`config.mk`:
```
export PLATFORM = asap7
export DESIGN_NAME = block_idx_select
export DESIGN_NICKNAME = d
export VERILOG_FILES = /design/src/rtl/block_idx_select.sv
export SDC_FILE = /design/constraint.sdc
export NUM_CORES = 2
export LEC_CHECK = 0
export ABC_AREA = 1
export BUFFER_PORTS_ARGS = -buffer_cell BUFx2_ASAP7_75t_R
export CORE_MARGIN = 1.2
export CORE_UTILIZATION = 58
export CORNER = TC
export DETAILED_ROUTE_END_ITERATION = 16
export GPL_ROUTABILITY_DRIVEN = 0
export MAX_ROUTING_LAYER = M5
export PLACE_DENSITY = 0.77
export SLEW_MARGIN = 20
export SYNTH_ARGS = -nofsm -noshare
export SYNTH_HDL_FRONTEND = slang
export SYNTH_SLANG_ARGS = --single-unit
export TNS_END_PERCENT = 1
```
`constraint.sdc`:
```
# times in ps, capacitances in fF
create_clock -name clk -period 2400 [get_ports clk]
set_input_delay 120 -clock clk [delete_from_list [all_inputs] [get_ports clk]]
set_output_delay 120 -clock clk [all_outputs]
set_load 1 [all_outputs]
```
`src/rtl/block_idx_select.sv`:
```
// block_idx_select: streaming top-k selector. Keeps the k highest-scoring
// block indices in a table sorted by descending score, then launches the gather.
// Ports:
//   clk/rst                      clock, asynchronous active-high reset
//   start, k_sel                 begin a selection (IDLE/HOLD only), keep min(k_sel,KMAX)
//   in_valid/in_ready            score beat handshake, one insertion per cycle
//   in_score, in_idx, in_last    beat payload; in_last ends the stream
//   idx_rd_addr/idx_rd_data      combinational table read (entry 0 = highest score)
//   sel_count                    number of valid table entries
//   gather_start, busy, done     one-cycle launch pulse, ACCEPT|LAUNCH, HOLD
module block_idx_select #(
  parameter int KMAX    = 16,
  parameter int SCORE_W = 16
) (
  input  logic               clk,
  input  logic               rst,
  input  logic               start,
  input  logic [15:0]        k_sel,
  input  logic               in_valid,
  output logic               in_ready,
  input  logic [SCORE_W-1:0] in_score,
  input  logic [15:0]        in_idx,
  input  logic               in_last,
  input  logic [15:0]        idx_rd_addr,
  output logic [15:0]        idx_rd_data,
  output logic [15:0]        sel_count,
  output logic               gather_start,
  output logic               busy,
  output logic               done
);

  typedef enum logic [1:0] {
    S_IDLE   = 2'd0,
    S_ACCEPT = 2'd1,
    S_LAUNCH = 2'd2,
    S_HOLD   = 2'd3
  } state_t;

  state_t             state_q, state_d;
  logic [15:0]        k_eff_q, k_eff_d;
  logic [15:0]        sel_count_q, sel_count_d;
  logic [SCORE_W-1:0] score_q [KMAX];
  logic [SCORE_W-1:0] score_d [KMAX];
  logic [15:0]        idx_q   [KMAX];
  logic [15:0]        idx_d   [KMAX];

  logic [15:0]        k_sel_min;
  logic [15:0]        ins_pos;
  logic               start_ok;

  assign k_sel_min = (k_sel > 16'(KMAX)) ? 16'(KMAX) : k_sel;
  assign start_ok  = start && ((state_q == S_IDLE) || (state_q == S_HOLD));

  // Valid entries are always packed at the front of the table, so the
  // insertion slot is simply how many of them score >= the new beat.
  // Using >= (not >) places a tied newcomer behind the earlier arrival.
  always_comb begin
    ins_pos = 16'd0;
    for (int i = 0; i < KMAX; i++) begin
      if ((16'(i) < sel_count_q) && (score_q[i] >= in_score)) begin
        ins_pos = ins_pos + 16'd1;
      end
    end
  end

  always_comb begin
    state_d     = state_q;
    k_eff_d     = k_eff_q;
    sel_count_d = sel_count_q;
    for (int i = 0; i < KMAX; i++) begin
      score_d[i] = score_q[i];
      idx_d[i]   = idx_q[i];
    end

    case (state_q)
      S_IDLE, S_HOLD: begin
        if (start_ok) begin
          state_d     = S_ACCEPT;
          k_eff_d     = k_sel_min;
          sel_count_d = 16'd0;
          for (int i = 0; i < KMAX; i++) begin
            score_d[i] = '0;
            idx_d[i]   = 16'd0;
          end
        end
      end

      S_ACCEPT: begin
        if (in_valid) begin
          if (ins_pos < k_eff_q) begin
            // Shift the tail down one slot; whatever sat at k_eff-1 falls off.
            for (int i = 1; i < KMAX; i++) begin
              if ((16'(i) > ins_pos) && (16'(i) < k_eff_q)) begin
                score_d[i] = score_q[i-1];
                idx_d[i]   = idx_q[i-1];
              end
            end
            for (int i = 0; i < KMAX; i++) begin
              if (16'(i) == ins_pos) begin
                score_d[i] = in_score;
                idx_d[i]   = in_idx;
              end
            end
            if (sel_count_q < k_eff_q) begin
              sel_count_d = sel_count_q + 16'd1;
            end
          end
          if (in_last) begin
            state_d = S_LAUNCH;
          end
        end
      end

      S_LAUNCH: begin
        state_d = S_HOLD;
      end

      default: begin
        state_d = S_IDLE;
      end
    endcase
  end

  always_ff @(posedge clk or posedge rst) begin
    if (rst) begin
      state_q     <= S_IDLE;
      k_eff_q     <= 16'd0;
      sel_count_q <= 16'd0;
      for (int i = 0; i < KMAX; i++) begin
        score_q[i] <= '0;
        idx_q[i]   <= 16'd0;
      end
    end else begin
      state_q     <= state_d;
      k_eff_q     <= k_eff_d;
      sel_count_q <= sel_count_d;
      for (int i = 0; i < KMAX; i++) begin
        score_q[i] <= score_d[i];
        idx_q[i]   <= idx_d[i];
      end
    end
  end

  // Read mux compares the full 16-bit address, so out-of-range addresses
  // (including those beyond KMAX) read as 0.
  always_comb begin
    idx_rd_data = 16'd0;
    for (int i = 0; i < KMAX; i++) begin
      if ((16'(i) == idx_rd_addr) && (idx_rd_addr < sel_count_q)) begin
        idx_rd_data = idx_q[i];
      end
    end
  end

  assign in_ready     = (state_q == S_ACCEPT);
  assign gather_start = (state_q == S_LAUNCH);
  assign busy         = (state_q == S_ACCEPT) || (state_q == S_LAUNCH);
  assign done         = (state_q == S_HOLD);
  assign sel_count    = sel_count_q;

endmodule

```
==> reports/qor.txt <==
Status = finished, final reports clean
Fin. Hold Viols = 0
Fmax = 570.5 MHz
Global-route wire length before repair = 30190 µm
Count of pins over their slew limit = 0
Clock Latency Late Sink = 104 ps
Synthesized flop and latch total = 535
CTS Sinks = 535
Final non-filler cell total = 6373
Cells after Synth = 5717
Crit path largest cell delay = 115 ps
Via count = 56.41k
Number of global-route vias before repair = 48.62k
# diodes = 0
Root Driver = BUFx8
RSZ-0062 raised after global routing = no
Cell taking the most area after synthesis = DFFASRHQNx1
Core Area = 1240 µm²
Area grow syn2layout = 4.384%
Chip width = 37.80 µm
WL M2 = 6127 µm
Synthesized cell area = 726.7 µm²
WP data arrival = 1842 ps
Path depth of the worst reg2reg path = 41
All-layer global routing usage = 22.20%
NumNets Final = 6095
# IOs = 105
Tightest Hold Check Type = input port to asynchronous set/reset pin
PwrDens = 1613 nW/µm²
Share of cells above drive strength 1 = 13.36%
Wirelength per Cell = 3.278 µm
Max_slew headroom = 1.956%
Buffers on Ports = 104
Total power = 0.001224 W
DRT Wirelength = 20890 µm
Num rows = 130
Cts repair resizes = 0
CP max-delay cell = FAx1
Post-route antenna net violation count = 0
Placed cells = 6297
Total of max-cap violations = 0
Die footprint = 1429 µm²
Ranking of synthesized cells by area = DFFASRHQNx1, NAND3x1, NAND2x1
Yosys cell types = 43
Postcts setup bufs = 0
P_leak = 580.3 nW
Routed wl M4 = 3352 µm
TritonCTS Buffers = 34
1st-pass router iterations = 6
H-tree depth = 2
CTS tree = done
Hold_buf cts = 0
Nature of the critical path endpoint = flip-flop
Detailed Route Iter0 Violations = 1336
CTS clock-pin slew for the worst setup and hold paths = 17 ps
Area after DPL = 739.2 µm²
Drt via density = 8.851
Routed wl M3 = 10540 µm
Die Ht = 37.80 µm
Worst clock skew = 12.36 ps
Cell repeated most along the worst path = INVx1
Peak VDD IR = 1.859 mV
Critical Path Fanout Max = 56
Gr ovfl total = 0
Part of the Yosys area used for sequential elements = 27.91%
CP Launch Type = input port
Drt drc = 0
Worst Path Required = 2490 ps
Initial Util = 58.63%
Setup violators final = 0
WHS = 34.43 ps
Setup tns final = 0 ps
Post-synth top area share = 27.91%
Min Clock Period, post-route = 1753 ps
Syn_area_per_cell = 0.1271 µm²
Largest net degree at the start of global routing = 133
Final Cycle Share = 73.03%
Synth warn = 1
Post-route cell area = 758.6 µm²
Max Root-Sink Buffers = 3
HPWL after DPL = 13820 µm
Worst Tran Pin Value = 313.7 ps
WS Path Type = input port to flip-flop
-- Yosys cell counts, drive strengths merged --
cell / instances
NAND3: 578
AOI21: 540
DFFASRHQN: 535
INV: 810
AOI22: 151
OA22: 3
OAI22: 13
AND2: 63
OAI21: 647
AOI221: 14
AND4: 15
AND5: 2
OR3: 27
AOI211: 7
AND3: 64
TIEHI: 1
OR5: 2
XNOR2: 19
OR4: 19
XOR2: 54
AO21: 135
NAND2: 879
MAJ: 38
AO221: 18
FA: 5
BUF: 482
OA21: 228
AO32: 18
NOR3: 13
OA211: 79
NOR2: 201
AO22: 57
-- layout make-up --
class,instances,area (µm²)
Clock buffer,48,12.51
Clock inverter,14,1.618
Fill cell,6483,481.0
Inverter,810,35.93
Multi-Input combinational cell,3889,449.0
Sequential cell,535,202.8
Tap cell,326,9.506
Tie cell,535,23.40
Timing Repair Buffer,216,23.79
-- cell usage in the layout, fill, tap and decap left out, types with 6 or more instances in the layout --
cell type	n
AND2x2	63
AND3x1	64
AND4x1	15
AO21x1	133
AO221x1	18
AO22x1	57
AO32x1	18
AOI211x1	7
AOI21x1	540
AOI221x1	14
AOI22x1	151
BUFx10	15
BUFx16f	30
BUFx2	108
BUFx24	12
BUFx3	74
BUFx6f	18
DFFASRHQNx1	535
INVx1	786
INVx2	16
INVx3	10
INVx4	6
MAJx2	38
NAND2x1	867
NAND2x2	12
NAND3x1	577
NOR2x1	194
NOR2x2	7
NOR3x1	13
OA211x2	79
OA21x2	228
OAI21x1	647
OAI22x1	13
OR3x1	27
OR4x1	19
TIEHIx1	535
XNOR2x2	19
XOR2x2	54
-- worst paths after layout --
kind                                      to    startpoint  slack [ps]
worst max register to register  score_q[178]  score_q[192]         695
worst min-delay path              idx_q[107]           rst          34
min in group clk                  k_eff_q[1]      k_sel[1]          41
worst min register to register    idx_q[152]    idx_q[152]          68
max in group asynchronous       score_q[207]           rst        1962
worst max-delay path            score_q[178]   in_score[3]         647
-- sequential cells by signal, indices dropped and copies added, names as in the netlist --
| name | flops |
|---|---|
| k_eff_q | 5 |
| idx_q | 256 |
| score_q | 256 |
| state_q | 2 |
| sel_count | 16 |
-- report_power, final --
group          switching (W)  leakage, nW  internal (W)
registers          0.0000233         75.7      0.000194
logic               0.000634          483      0.000150
clock network       0.000109         21.2      0.000113
total               0.000766          580      0.000457
-- per-layer routing --
layer	global-route usage (%)	up-vias	part of all wire, %
M1	-	19060	-
M2	37.79	31390	29
M3	36.18	5391	50
M4	4.745	559	16
M5	4.335	0	4.2
M6	-	0	0
M7	-	-	0
-- critical path, delay by kind of cell --
kind                       cells  cell delay (ps)
buffers and inverters         12              558
AOI/OAI and AO/OA             10              265
and+or+nand+nor                9              263
adders and majority gates      6              484
-- kinds of logic after synthesis --
family	after synthesis	share of synthesized area, %
XOR/XNOR	73	1.611
other	1	0.006019
adder cells (fa/ha/maj)	43	0.8266
flip-flops	535	27.91
AO/OA/AOI/OAI	1910	30.74
AND/OR/NAND/NOR	1863	28.61
buffers and inverters	1292	10.30
-- per-stage QoR --
| stage | util, % | worst slack [ps] |
|---|---|---|
| final | 61.20 | 647.2 |
| after global routing | 61.20 | 618.4 |
| after CTS | 60.77 | 705.7 |
| after detailed placement | 59.63 | 603.2 |
| after global placement | 59.51 | 623.1 |
| after floorplan | - | 784.7 |
Note: power is estimated with default switching activity, not from simulation.
